**src/rtl/uart_tx_arbiter_pkg.sv**
```systemverilog
// uart_tx_arb_pkg
//   Shared definitions for the CoreUART transmit arbiter:
//   - state_e  : arbiter FSM encoding (IDLE, LOAD, WAIT_ACK, WAIT_RDY)
//   - BYTE_W   : width of one transmitted byte
//   - CNT_W    : width of the accepted-byte counter
//   - clog2()  : constant function used to sanity-check ID_W against NUM_REQ
package uart_tx_arb_pkg;

  localparam int BYTE_W = 8;
  localparam int CNT_W  = 16;

  typedef enum logic [1:0] {
    IDLE     = 2'd0,
    LOAD     = 2'd1,
    WAIT_ACK = 2'd2,
    WAIT_RDY = 2'd3
  } state_e;

  function automatic int clog2(input int value);
    int r;
    r = 0;
    for (int v = value - 1; v > 0; v = v >> 1) begin
      r++;
    end
    return r;
  endfunction

endpackage

```
**src/rtl/uart_tx_arbiter_rr_pick.sv**
```systemverilog
// uart_rr_pick
//   Purely combinational round-robin priority pick.
//   Ports:
//     eligible  in  NUM_REQ  requesters allowed to win this decision
//     ptr       in  ID_W     index with highest priority this decision
//     winner    out ID_W     first eligible index at or above ptr, with wrap
//     any_valid out 1        at least one requester is eligible
module uart_rr_pick #(
  parameter int NUM_REQ = 4,
  parameter int ID_W    = 2
) (
  input  logic [NUM_REQ-1:0] eligible,
  input  logic [ID_W-1:0]    ptr,
  output logic [ID_W-1:0]    winner,
  output logic               any_valid
);

  // Walk the candidates from lowest to highest priority so that the
  // highest-priority eligible index is the last one written.
  always_comb begin
    logic [ID_W-1:0] idx;
    winner = '0;
    idx    = '0;
    for (int i = NUM_REQ - 1; i >= 0; i--) begin
      idx = ID_W'((int'(ptr) + i) % NUM_REQ);
      if (eligible[idx]) begin
        winner = idx;
      end
    end
  end

  assign any_valid = |eligible;

endmodule

```
**src/rtl/uart_tx_arbiter.sv**
```systemverilog
// uart_tx_arbiter
//   Shares one CoreUART transmitter between NUM_REQ byte sources. A
//   round-robin winner's byte is loaded into the transmitter holding
//   register, tx_load pulses, and the FSM then follows txrdy (falling as
//   the byte is taken, rising when the transmitter can accept another).
//   A byte sent with req_last=0 locks the grant to that requester until
//   it sends a byte with req_last=1.
//   Ports:
//     clk, reset              clock, synchronous active-high reset
//     arb_en                  1 = new grants allowed
//     req_mask                1 = requester excluded from arbitration
//     req_valid/data/last     per-requester byte, data at [8i+7:8i]
//     req_ready               one-cycle accept pulse per requester
//     txrdy                   transmitter ready for a new byte
//     tx_hold_reg, tx_load    byte and load pulse to the transmitter
//     grant_id, busy, lock    arbitration status
//     err_timeout             sticky: txrdy never fell after tx_load
//     byte_cnt                bytes accepted, wrapping
module uart_tx_arbiter
  import uart_tx_arb_pkg::*;
#(
  parameter int NUM_REQ     = 4,
  parameter int ACK_TIMEOUT = 255,
  parameter int ID_W        = 2
) (
  input  logic                      clk,
  input  logic                      reset,
  input  logic                      arb_en,
  input  logic [NUM_REQ-1:0]        req_mask,
  input  logic [NUM_REQ-1:0]        req_valid,
  input  logic [BYTE_W*NUM_REQ-1:0] req_data,
  input  logic [NUM_REQ-1:0]        req_last,
  output logic [NUM_REQ-1:0]        req_ready,
  input  logic                      txrdy,
  output logic [BYTE_W-1:0]         tx_hold_reg,
  output logic                      tx_load,
  output logic [ID_W-1:0]           grant_id,
  output logic                      busy,
  output logic                      lock,
  output logic                      err_timeout,
  output logic [CNT_W-1:0]          byte_cnt
);

  if (ID_W != clog2(NUM_REQ) || NUM_REQ < 2 || NUM_REQ > 8) begin : g_bad_param
    $error("uart_tx_arbiter: ID_W must equal clog2(NUM_REQ), NUM_REQ in 2..8");
  end

  localparam logic [15:0] TMO_LAST = 16'(ACK_TIMEOUT - 1);

  logic [BYTE_W-1:0] req_bytes [NUM_REQ];

  for (genvar gi = 0; gi < NUM_REQ; gi++) begin : g_unpack
    assign req_bytes[gi] = req_data[BYTE_W*gi +: BYTE_W];
  end

  state_e              state_q, state_d;
  logic [ID_W-1:0]     ptr_q, ptr_d;
  logic [15:0]         tmo_q, tmo_d;
  logic [NUM_REQ-1:0]  ready_q, ready_d;
  logic [BYTE_W-1:0]   hold_q, hold_d;
  logic                load_q, load_d;
  logic [ID_W-1:0]     grant_id_q, grant_id_d;
  logic                busy_q, busy_d;
  logic                lock_q, lock_d;
  logic                err_q, err_d;
  logic [CNT_W-1:0]    cnt_q, cnt_d;

  logic [NUM_REQ-1:0]  eligible;
  logic                lock_drop;
  logic [ID_W-1:0]     winner;
  logic                any_valid;

  // A masked lock owner loses the lock immediately, so the same IDLE
  // decision already arbitrates over the full unmasked set.
  always_comb begin
    lock_drop = lock_q && req_mask[grant_id_q];
    eligible  = req_valid & ~req_mask;
    if (lock_q && !lock_drop) begin
      eligible = eligible & (NUM_REQ'(1) << grant_id_q);
    end
  end

  uart_rr_pick #(
    .NUM_REQ (NUM_REQ),
    .ID_W    (ID_W)
  ) u_pick (
    .eligible  (eligible),
    .ptr       (ptr_q),
    .winner    (winner),
    .any_valid (any_valid)
  );

  always_comb begin
    state_d    = state_q;
    ptr_d      = ptr_q;
    tmo_d      = tmo_q;
    ready_d    = '0;
    hold_d     = hold_q;
    load_d     = 1'b0;
    grant_id_d = grant_id_q;
    lock_d     = lock_q;
    err_d      = err_q;
    cnt_d      = cnt_q;

    unique case (state_q)
      IDLE: begin
        if (lock_drop) begin
          lock_d = 1'b0;
        end
        if (arb_en && txrdy && any_valid) begin
          state_d         = LOAD;
          hold_d          = req_bytes[winner];
          ready_d[winner] = 1'b1;
          grant_id_d      = winner;
          cnt_d           = cnt_q + CNT_W'(1);
          lock_d          = ~req_last[winner];
          // Mid-message bytes keep the pointer so the message owner does
          // not lose its round-robin position once the message ends.
          if (req_last[winner]) begin
            ptr_d = (winner == ID_W'(NUM_REQ - 1)) ? '0 : winner + 1'b1;
          end
        end
      end
      LOAD: begin
        // tx_load is registered, so the pulse lands one cycle after the
        // holding register has settled.
        load_d  = 1'b1;
        tmo_d   = '0;
        state_d = WAIT_ACK;
      end
      WAIT_ACK: begin
        if (!txrdy) begin
          state_d = WAIT_RDY;
        end else begin
          tmo_d = tmo_q + 16'd1;
          if (tmo_q == TMO_LAST) begin
            err_d   = 1'b1;
            lock_d  = 1'b0;
            state_d = IDLE;
          end
        end
      end
      WAIT_RDY: begin
        // No timeout here: the byte time depends on the baud rate.
        if (txrdy) begin
          state_d = IDLE;
        end
      end
      default: state_d = IDLE;
    endcase

    busy_d = (state_d != IDLE);
  end

  always_ff @(posedge clk) begin
    if (reset) begin
      state_q    <= IDLE;
      ptr_q      <= '0;
      tmo_q      <= '0;
      ready_q    <= '0;
      hold_q     <= '0;
      load_q     <= 1'b0;
      grant_id_q <= '0;
      busy_q     <= 1'b0;
      lock_q     <= 1'b0;
      err_q      <= 1'b0;
      cnt_q      <= '0;
    end else begin
      state_q    <= state_d;
      ptr_q      <= ptr_d;
      tmo_q      <= tmo_d;
      ready_q    <= ready_d;
      hold_q     <= hold_d;
      load_q     <= load_d;
      grant_id_q <= grant_id_d;
      busy_q     <= busy_d;
      lock_q     <= lock_d;
      err_q      <= err_d;
      cnt_q      <= cnt_d;
    end
  end

  assign req_ready   = ready_q;
  assign tx_hold_reg = hold_q;
  assign tx_load     = load_q;
  assign grant_id    = grant_id_q;
  assign busy        = busy_q;
  assign lock        = lock_q;
  assign err_timeout = err_q;
  assign byte_cnt    = cnt_q;

endmodule

```
**config.mk**
```make
export PLATFORM = asap7
export DESIGN_NAME = uart_tx_arbiter
export DESIGN_NICKNAME = d
export VERILOG_FILES = /design/src/rtl/uart_tx_arbiter_pkg.sv /design/src/rtl/uart_tx_arbiter_rr_pick.sv /design/src/rtl/uart_tx_arbiter.sv
export SDC_FILE = /design/constraint.sdc
export NUM_CORES = 1
export LEC_CHECK = 0
export CAP_MARGIN = 20
export CORE_MARGIN = 2
export CORE_UTILIZATION = 46
export CORNER = WC
export CTS_CLUSTER_SIZE = 10
export DETAILED_ROUTE_END_ITERATION = 10
export DONT_BUFFER_PORTS = 1
export GPL_ROUTABILITY_DRIVEN = 1
export PLACE_DENSITY = 0.68
export RECOVER_POWER = 25
export SETUP_SLACK_MARGIN = 50.0
export SLEW_MARGIN = 5
export SYNTH_ARGS = -nofsm -noshare
export SYNTH_HDL_FRONTEND = slang
export SYNTH_SLANG_ARGS = --single-unit
```
**constraint.sdc**
```tcl
# times in ps, capacitances in fF
create_clock -name clk -period 540 [get_ports clk]
set_input_delay 81 -clock clk [delete_from_list [all_inputs] [get_ports clk]]
set_output_delay 81 -clock clk [all_outputs]
set_load 2 [all_outputs]
```
=== Yosys cells after proc, flatten, opt, wreduce, memory -nomap -nowiden ===
Index checks and enable logic that the tools add are counted.

* Bits of input ports: 48
* Output and inout bits: 34
* Register bits: 54

* Equal/unequal tests: 8
* Bitwise gates (word level): 7
* Shifts and indexed selects: 1
* Order comparisons: 8
* Reductions and logical operators: 17
* Multiplexer cells: 36
* $add $sub $neg: 6

{| class="wikitable"
|+ Operators by type and width
! operator !! number
|-
| adder 16 x 1 -> 16 bit, second input constant || 2
|-
| case mux 16 bit (2 select lines) || 1
|-
| less-than comparator 2 x 3 -> 1 bit, second input constant || 6
|-
| 2-to-1 mux 2 bit || 9
|-
| binary-select mux 8 bit (select 2 bit) || 1
|-
| equality test 16 x 8 -> 1 bit, second input constant || 1
|-
| 2-to-1 mux 16 bit || 1
|-
| 2-to-1 mux 8 bit || 2
|-
| binary-select mux 1 bit (select 2 bit) || 6
|-
| 2-to-1 mux 1 bit || 12
|-
| AND 4 bit || 2
|-
| case mux 2 bit (4 select lines) || 1
|-
| equality test 2 bit, second input constant || 3
|-
| AND reduction 3 bit || 2
|-
| nonzero test 2 bit || 3
|-
| logical AND 1 bit || 5
|-
| adder 2 x 1 -> 2 bit, second input constant || 2
|-
| adder 2 bit, second input constant || 2
|-
| 2-to-1 mux 4 bit || 1
|-
| inequality test 2 bit, second input constant || 2
|-
| inverter 4 bit || 1
|-
| AND reduction 2 bit || 2
|-
| AND reduction 4 bit || 1
|-
| OR reduction 4 bit || 1
|-
| 12 further kinds || 14
|}

=== Logic depth before layout (Yosys ltp) ===
Gate-level depths: netlist (run 1).

* Depth after elaboration: 17
* Gate-level depth with buffers: 11

=== Cells and area by module ===
From an unflattened synthesis (run 1), not the netlist that was laid out.

* Cells, all modules: 413
* Area, all modules: 47.531 um^2

{| class="wikitable"
|+ By module, submodules not included
! module !! area an instance (um^2) !! cells each !! seq. area each (um^2) !! times used
|-
| uart_tx_arbiter || 46.102 || 398 || 15.746 || 1
|-
| uart_rr_pick || 1.429 || 15 || 0.000 || 1
|}

=== Worst setup path after synthesis (run 1) ===
OpenSTA, ideal clock, no wires.

* Kind: register to register
* From: reg grant_id_q[1] (netlist: grant_id[1])
* To: reg hold_q[7] (netlist: tx_hold_reg[7])
* Required time: 532.1 ps
* Cell stages (with the launch flop): 11
* Library setup time: 7.9 ps
* Path slack: -53.5 ps
* Arrival time: 585.6 ps
* Buffers on the path: 2
* Cell sequence: DFFHQNx1 -> INVx6 -> AOI211x1 -> OR5x1 -> OA211x2 -> BUFx6f -> AND3x1 -> AO21x1 -> AO222x2 -> OA211x2 -> BUFx6f

* Word-level cells in the longest chain between the ends: 16
* Elaborated cells between the ends (all ways): 27

{| class="wikitable"
|+ RTL lines
! what !! RTL line !! text
|-
| from (decl) || uart_tx_arbiter.sv:62 || <nowiki>logic [ID_W-1:0] grant_id_q, grant_id_d;</nowiki>
|-
| from (signal assigned) || uart_tx_arbiter.sv:175 || <nowiki>grant_id_q <= grant_id_d;</nowiki>
|-
| binary-select mux 1 bit (select 2 bit) || uart_tx_arbiter.sv:76 || <nowiki>lock_drop = lock_q && req_mask[grant_id_q];</nowiki>
|-
| 2-to-1 mux 1 bit (not written as such) || uart_tx_arbiter.sv:76 ||
|-
| logical AND 1 bit || uart_tx_arbiter.sv:76 ||
|-
| zero test 1 bit || uart_tx_arbiter.sv:78 || <nowiki>if (lock_q && !lock_drop) begin</nowiki>
|-
| logical AND 1 bit || uart_tx_arbiter.sv:78 ||
|-
| 2-to-1 mux 4 bit (*) || uart_tx_arbiter.sv:78 ||
|-
| binary-select mux 1 bit (select 2 bit) || uart_tx_arbiter_rr_pick.sv:26 || <nowiki>if (eligible[idx]) begin</nowiki>
|-
| 2-to-1 mux 1 bit (not written as such) || uart_tx_arbiter_rr_pick.sv:26 ||
|-
| 2-to-1 mux 2 bit (4 in series) || uart_tx_arbiter_rr_pick.sv:26 ||
|-
| inverter 2 -> 3 bit (not written as such) || uart_tx_arbiter.sv:112 || <nowiki>hold_d = req_bytes[winner];</nowiki>
|-
| binary-select mux 8 bit (select 2 bit) || uart_tx_arbiter.sv:112 ||
|-
| 2-to-1 mux 8 bit (not written as such) (2 in series) || uart_tx_arbiter.sv:112 ||
|-
| to (signal assigned) || uart_tx_arbiter.sv:173 || <nowiki>hold_q <= hold_d;</nowiki>
|-
| to (decl) || uart_tx_arbiter.sv:60 || <nowiki>logic [BYTE_W-1:0] hold_q, hold_d;</nowiki>
|}

Mark *: on every way between the ends. The rest lies on a longest branch, timed or not. The select of a mux whose other input is x is not followed.
A chain may end at the register's enable or synchronous reset.

=== Worst setup path in the final report (run 1) ===
* From: reg grant_id_q[1] (netlist: grant_id[1])
* To: reg cnt_q[11] (netlist: byte_cnt[11])

* Word-level cells in the longest chain between the ends: 9
* Elaborated cells between the ends (all ways): 11

{| class="wikitable"
|+ RTL lines
! what !! RTL line !! text
|-
| binary-select mux 1 bit (select 2 bit) || uart_tx_arbiter.sv:76 ||
|-
| 2-to-1 mux 1 bit (not written as such) || uart_tx_arbiter.sv:76 ||
|-
| logical AND 1 bit || uart_tx_arbiter.sv:76 ||
|-
| zero test 1 bit || uart_tx_arbiter.sv:78 ||
|-
| logical AND 1 bit || uart_tx_arbiter.sv:78 ||
|-
| 2-to-1 mux 4 bit (*) || uart_tx_arbiter.sv:78 ||
|-
| OR reduction 4 bit (*) || uart_tx_arbiter_rr_pick.sv:32 || <nowiki>assign any_valid = |eligible;</nowiki>
|-
| logical AND 1 bit (*) || uart_tx_arbiter.sv:110 || <nowiki>if (arb_en && txrdy && any_valid) begin</nowiki>
|-
| AND reduction 2 bit (no line) (*) || n/a ||
|-
| to (signal assigned) || uart_tx_arbiter.sv:179 || <nowiki>cnt_q <= cnt_d;</nowiki>
|-
| to (decl) || uart_tx_arbiter.sv:66 || <nowiki>logic [CNT_W-1:0] cnt_q, cnt_d;</nowiki>
|}

Marks and branches as above.

==> results of run 1 <==
synthesized netlist by cell type, drive strengths merged (2+ instances only):
| cell type | instances | area share (%) |
|---|---|---|
| OA21 | 7 | 1.6 |
| AO21 | 24 | 4.6 |
| NOR3 | 2 | 0.70 |
| OR4 | 10 | 2.2 |
| OA31 | 2 | 0.96 |
| AND3 | 32 | 6.2 |
| OAI21 | 11 | 2.8 |
| AND4 | 5 | 1.2 |
| AND2 | 22 | 4.2 |
| OR3 | 28 | 5.4 |
| NOR2 | 11 | 2.1 |
| XOR2 | 3 | 1.1 |
| DFFHQN | 54 | 34 |
| AOI211 | 6 | 2.3 |
| OR5 | 4 | 1.0 |
| AOI21 | 9 | 2.3 |
| NAND2 | 21 | 4.2 |
| OR2 | 8 | 1.5 |
| XNOR2 | 6 | 2.1 |
| AO222 | 9 | 3.4 |
| BUF | 23 | 5.2 |
| OA211 | 12 | 3.1 |
| INV | 60 | 5.9 |
kinds of logic after synthesis:
logic type      share of synthesized area, %
xor+xnor                               3.194
flops                                  34.49
buf+inv                                11.18
simple gates                           28.94
compound gates                         22.20
power by group:
part | switching, mW | internal (mW)
Clock | 0.0308 | 0.0156
Combinational | 0.0201 | 0.0214
Sequential | 0.00128 | 0.0965
per-layer routing:
layer	vias to the layer above	GRT usage, %	wire (um)
M4	46	3.356	115
M7	-	0	0
M1	1393	-	-
M2	1835	12.38	380
M3	171	11.55	457
M5	0	1.945	55
M6	0	0	0
what timing repair did:
| item | in CTS | in global routing |
|---|---|---|
| setup endpoints to repair | 35 | 37 |
| resized for setup | 24 | 5 |
| setup buffers | 15 | 7 |
| cloned | 1 | 1 |
| hold buffers | 15 | 0 |
| pin swaps | 35 | 12 |
| hold endpoints to repair | 15 | 0 |
area by class of cell:
cell class / instances / share of cell area [%]
multi-input combinational: 236 / 47.34
sequential: 54 / 29.65
timing repair buffer: 75 / 12.47
inverter: 60 / 5.162
tap: 72 / 3.954
clock buffer: 6 / 1.071
clock inverter: 2 / 0.3569
how the worst max path moves through the flow:
stage                      from        endpoint  slack (ps)  cells past startpoint
floorplan           grant_id[1]  tx_hold_reg[7]         -53                     10
global placement    grant_id[1]        ptr_q[0]         -24                     11
detailed placement  grant_id[1]        ptr_q[1]         -35                     11
CTS                 grant_id[1]    byte_cnt[11]         -44                     11
global route        grant_id[1]    byte_cnt[11]         -57                     11
finish              grant_id[1]    byte_cnt[11]         -45                     11
tightest hold or removal path, cell delays in order:
cell	delay, ps
OR2x2_ASAP7_75t_R	21
BUFx2_ASAP7_75t_R	24
OAI22x1_ASAP7_75t_R	11
per-stage QoR:
stage,instance area [um2],worst slack (ps)
after global placement,48.43,-24.24
after CTS,52.23,-43.66
final,53.10,-44.68
after detailed placement,48.43,-35.14
after global routing,53.10,-56.86
after floorplan,45.87,-53.13
==> impl_metrics.json, run 1 <==
{
  "io_buffer_count": 0,
  "critPathSlowestCell": "DFFHQNx1_ASAP7_75t_R",
  "worst_slew_pin_slew_ps": 108.4,
  "critical_path_arrival_ps": 654,
  "syn-num-nets": 421,
  "post-layout-total-power_uw": 186.3,
  "ctsHtreeMaxLevel": 2,
  "timing.max_cap.violations": 0,
  "insertion_delay_ps": 91,
  "worst_ir_drop_vdd_uv": 1531,
  "viasPerCell": 6.822,
  "ys_ff_latch": 54,
  "synthesis.area_um2": 45.65,
  "route.detailed.wl_per_inst_um": 1.994,
  "critical_path.endpoint_type": "register",
  "most_frequent_cell_on_the_critical_path": "BUFx6f_ASAP7_75t_R",
  "rrSetupSlack_ps": -45,
  "gate_count_post_synth": 373,
  "synth.distinct_cells": 35,
  "grt_util_all_layers_pct": 5.981,
  "drv_slew": 0,
  "io-pin-count": 82,
  "worstSetupPathType": "reg2reg",
  "rr_startpoint": "grant_id[1]",
  "leading_cell_types_in_the_layout_fill_and_taps_excluded": "57 x BUFx2_ASAP7_75t_R, 56 x INVx1_ASAP7_75t_R, 54 x DFFHQNx1_ASAP7_75t_R",
  "design.final.nets": 480,
  "ys.flop_type": "DFFHQNx1_ASAP7_75t_R",
  "core_area_um2": 96.05,
  "n_antenna_cell": 0,
  "total_count_of_hold_check_failures_in_the_final_report": 0,
  "place.detailed.hpwl_um": 756.1,
  "min_path_cells": 3,
  "layout-drive-gt1-share_pct": 38.57,
  "critical_path.startpoint_type": "register",
  "failed_checks": "negative setup slack",
  "row_count": 36,
  "setup_viol": 19,
  "cp.buffers_inverters": 4,
  "final_common_cell": "BUFx2_ASAP7_75t_R",
  "grt_first_pass_wirelength_um": 1553,
  "period_share_pct": 108.3,
  "leakage_nw": 713.8,
  "gp_congestion": 0.5365,
  "tritoncts": "done",
  "cts-root-buf": "BUFx2_ASAP7_75t_R",
  "cp_cell_sequence": "BUFx6f, INVx6, AOI211x1, BUFx6f, OR3x1, AND4x1, OR5x1, BUFx3, OR4x1, XNOR2x2, AND2x2",
  "cts.path.max_buffers": 2,
  "drt-pass1-iter-count": 4,
  "synth-async-reset-ratio_pct": 0,
  "tritoncts_num_sinks": 54,
  "die_h_um": 13.96,
  "area.growth.synth_to_final_pct": 16.32,
  "final_core_util_pct": 55.28,
  "drt-initial-drc-count": 89,
  "critical_path.max_stage_delay_ps": 108,
  "worstHoldEndpoint": "lock",
  "synth_warnings": 1,
  "remaining_drc_errors": 0,
  "worst_clock_skew_ps": 10.61,
  "grt_setup_unrepaired": "true",
  "final_critical_path_setup_slack_ps": -44.68,
  "required_ps": 610,
  "dpl_cells": 458,
  "crit_fanout": 7,
  "fp.dieW_um": 13.96,
  "min_from": "reset",
  "detail_route.wirelength_um": 1007,
  "cts_made_buffers": 5,
  "timing.hold.worst.class": "in2reg",
  "fmax_mhz": 1710,
  "design.die.area_um2": 194.9,
  "maxSlewHeadroom_pct": 66.12,
  "setup-tns-final_ps": -540.0,
  "grt_max_degree": 23,
  "critical-path-top-delay-family": "simple AND/OR/NAND/NOR gates",
  "sequential_cell_area_um2": 15.75,
  "first_global_vias": 3191,
  "antenna_left": 0,
  "post_layout_cell_count": 505,
  "multi_input_comb_area_um2": 25.14,
  "vias": 3445,
  "clk_pin_slew_ps": 80,
  "r2r_end": "byte_cnt[11]",
  "globalRouteOverflowTotal": 0,
  "nFillCells": 529,
  "syn_area_per_cell_um2": 0.1224,
  "reg2reg_depth": 11,
  "fin_worst_hold_slack_ps": 12.38,
  "power-per-cell-area_nw_per_um2": 3509,
  "initial_core_util_pct": 47.53,
  "status": "finished with violations",
  "final.min_clock_period_ps": 584.7,
  "sequential_fraction_of_the_synthesis_area_pct": 34.49
}
(Power assumes the default switching activity.)
==> inputs of run 2 (changes only) <==
CORE_MARGIN = unset   (was 2)
==> run 2 against run 1 <==
  * The run ends with negative hold slack, negative setup slack unresolved
  * Worst setup slack improved by 8.3 ps
  * Clock power is 2% lower
  * Utilization is 0.46 points higher
  * Die area down 27%
  * Register-to-register slack improved by 8 ps
  * Combinational power is essentially flat
  * Critical path depth did not move
  * Sequential share of layout area is 0.24 points lower
  * Sequential cell count unchanged
  * Hold slack worse by 44 ps
  * Fmax is 1.4% higher
  * Critical path type unchanged
==> impl_metrics.json, run 2 (synthesis results as in run 1) <==
{
  "leakage_nw": 722.6,
  "routedLengthm2_um": 349,
  "vias": 3415,
  "worstSetupPathType": "reg2reg",
  "route.detailed.wl_per_inst_um": 1.808,
  "layout-drive-gt1-share_pct": 39.04,
  "core_area_um2": 96.05,
  "stdcell_area_um2": 53.54,
  "row_count": 36,
  "viasPerCell": 6.696,
  "first_global_vias": 3190,
  "fp.dieW_um": 11.96,
  "grt_max_degree": 20,
  "m3_length_um": 429,
  "worst_slew_pin_slew_ps": 124.2,
  "tritoncts_num_sinks": 54,
  "failed_checks": "negative hold slack, negative setup slack",
  "drv_slew": 0,
  "grt_first_pass_wirelength_um": 1429,
  "cts-root-buf": "BUFx2_ASAP7_75t_R",
  "reg2reg_depth": 11,
  "tritoncts": "done",
  "design.die.area_um2": 143.1,
  "ctsHtreeMaxLevel": 2,
  "cts.path.max_buffers": 2,
  "insertion_delay_ps": 88,
  "grt_setup_unrepaired": "true",
  "timing.max_cap.violations": 0,
  "initial_core_util_pct": 47.53,
  "m4WireLength_um": 82,
  "nFillCells": 533,
  "leading_cell_types_in_the_layout_fill_and_taps_excluded": "59 x BUFx2_ASAP7_75t_R, 57 x INVx1_ASAP7_75t_R, 54 x DFFHQNx1_ASAP7_75t_R",
  "cts_made_buffers": 5,
  "placement.cell_area_um2": 48.35,
  "die_h_um": 11.96,
  "worstHoldEndpoint": "byte_cnt[7]",
  "area.growth.synth_to_final_pct": 17.28,
  "remaining_drc_errors": 0,
  "setup_viol": 22,
  "critical_path.startpoint_type": "register",
  "startpoint": "grant_id[1]",
  "final_common_cell": "BUFx2_ASAP7_75t_R",
  "grt_util_all_layers_pct": 7.709,
  "globalRouteOverflowTotal": 0,
  "required_ps": 610,
  "n_antenna_cell": 0,
  "power-per-cell-area_nw_per_um2": 3458,
  "io_buffer_count": 0,
  "drt-initial-drc-count": 81,
  "final_critical_path_setup_slack_ps": -36.38,
  "worst_clock_skew_ps": 10.64,
  "clk_pin_slew_ps": 77,
  "place.detailed.hpwl_um": 683.6,
  "io-pin-count": 82,
  "drt-pass1-iter-count": 3,
  "final.min_clock_period_ps": 576.4,
  "crit_fanout": 7,
  "total_count_of_hold_check_failures_in_the_final_report": 7,
  "status": "finished with violations",
  "min_from": "reset",
  "rrSetupSlack_ps": -36,
  "antenna_left": 0,
  "fmax_mhz": 1735,
  "gp_congestion": 0.5393,
  "setup-tns-final_ps": -495.7,
  "timing.hold.worst.class": "in2reg",
  "fin_worst_hold_slack_ps": -31.47,
  "design.final.nets": 485,
  "period_share_pct": 106.7,
  "maxSlewHeadroom_pct": 61.18,
  "r2r_end": "byte_cnt[11]",
  "min_path_cells": 1,
  "rr_startpoint": "grant_id[1]",
  "critical_path.endpoint_type": "register",
  "critical_path_arrival_ps": 646,
  "detail_route.wirelength_um": 922,
  "worst_ir_drop_vdd_uv": 1236
}
## run 2: final cells by class
| type | count | area (um2) | share of cell area, % |
|---|---|---|---|
| tap | 72 | 2.100 | 3.922 |
| inverter | 60 | 2.726 | 5.093 |
| timing repair buffer | 78 | 6.692 | 12.50 |
| clock inverter | 1 | 0.1021 | 0.1906 |
| clock buffer | 7 | 0.6415 | 1.198 |
| multi-input combinational | 238 | 25.53 | 47.69 |
| sequential | 54 | 15.75 | 29.41 |
## run 2: how the worst max path moves through the flow
stage                      to  cells after the start  slack, ps
2_1_floorplan  tx_hold_reg[7]                     10        -53
3_3_place_gp   tx_hold_reg[6]                      9        -34
3_5_place_dp   tx_hold_reg[6]                      9        -47
4_1_cts              ptr_q[1]                     11        -43
5_1_grt              ptr_q[1]                     11        -54
6_report         byte_cnt[11]                     11        -36
## run 2: stage by stage
step / power (mW) / setup WS [ps] / utilization, % / std cells
global placement: 0.1374 / -34.46 / 50.33 / 455
detailed placement: 0.1376 / -46.59 / 50.33 / 455
CTS: 0.1826 / -43.16 / 53.89 / 492
finish: 0.1851 / -36.38 / 55.74 / 510
floorplan: 0.1358 / -53.13 / - / 373
global route: 0.1906 / -54.01 / 55.74 / 510
## run 2: routing by layer
layer	up-vias	GRT usage [%]	share of wire, %
M1	1404	-	-
M2	1786	16.55	38
M3	175	15.10	47
M4	50	3.106	8.9
M5	0	3.097	6.6
M6	0	0	0
M7	-	0	0
## run 2: worst max-delay path, cell delays in order (launching register included)
cell,delay [ps]
DFFHQNx1_ASAP7_75t_R,111
BUFx6f_ASAP7_75t_R,40
INVx6_ASAP7_75t_R,12
AOI211x1_ASAP7_75t_R,26
BUFx6f_ASAP7_75t_R,37
OR3x1_ASAP7_75t_R,46
AND4x1_ASAP7_75t_R,37
OR5x1_ASAP7_75t_R,76
BUFx3_ASAP7_75t_R,40
OR4x1_ASAP7_75t_R,60
XNOR2x2_ASAP7_75t_R,45
AND2x2_ASAP7_75t_R,28
## run 2: where the power goes
group	leakage [nW]	internal, mW	switching [mW]
logic	573	0.0214	0.0199
clock network	11.7	0.0161	0.0293
registers	138	0.0964	0.00138
total	723	0.134	0.0505
## run 2: what timing repair did
action,CTS,global route
hold buffers,15,1
pin swaps,25,25
gates resized for setup,15,8
cloned,2,2
setup endpoints to repair,36,39
hold endpoints to repair,15,8
setup buffers,12,15
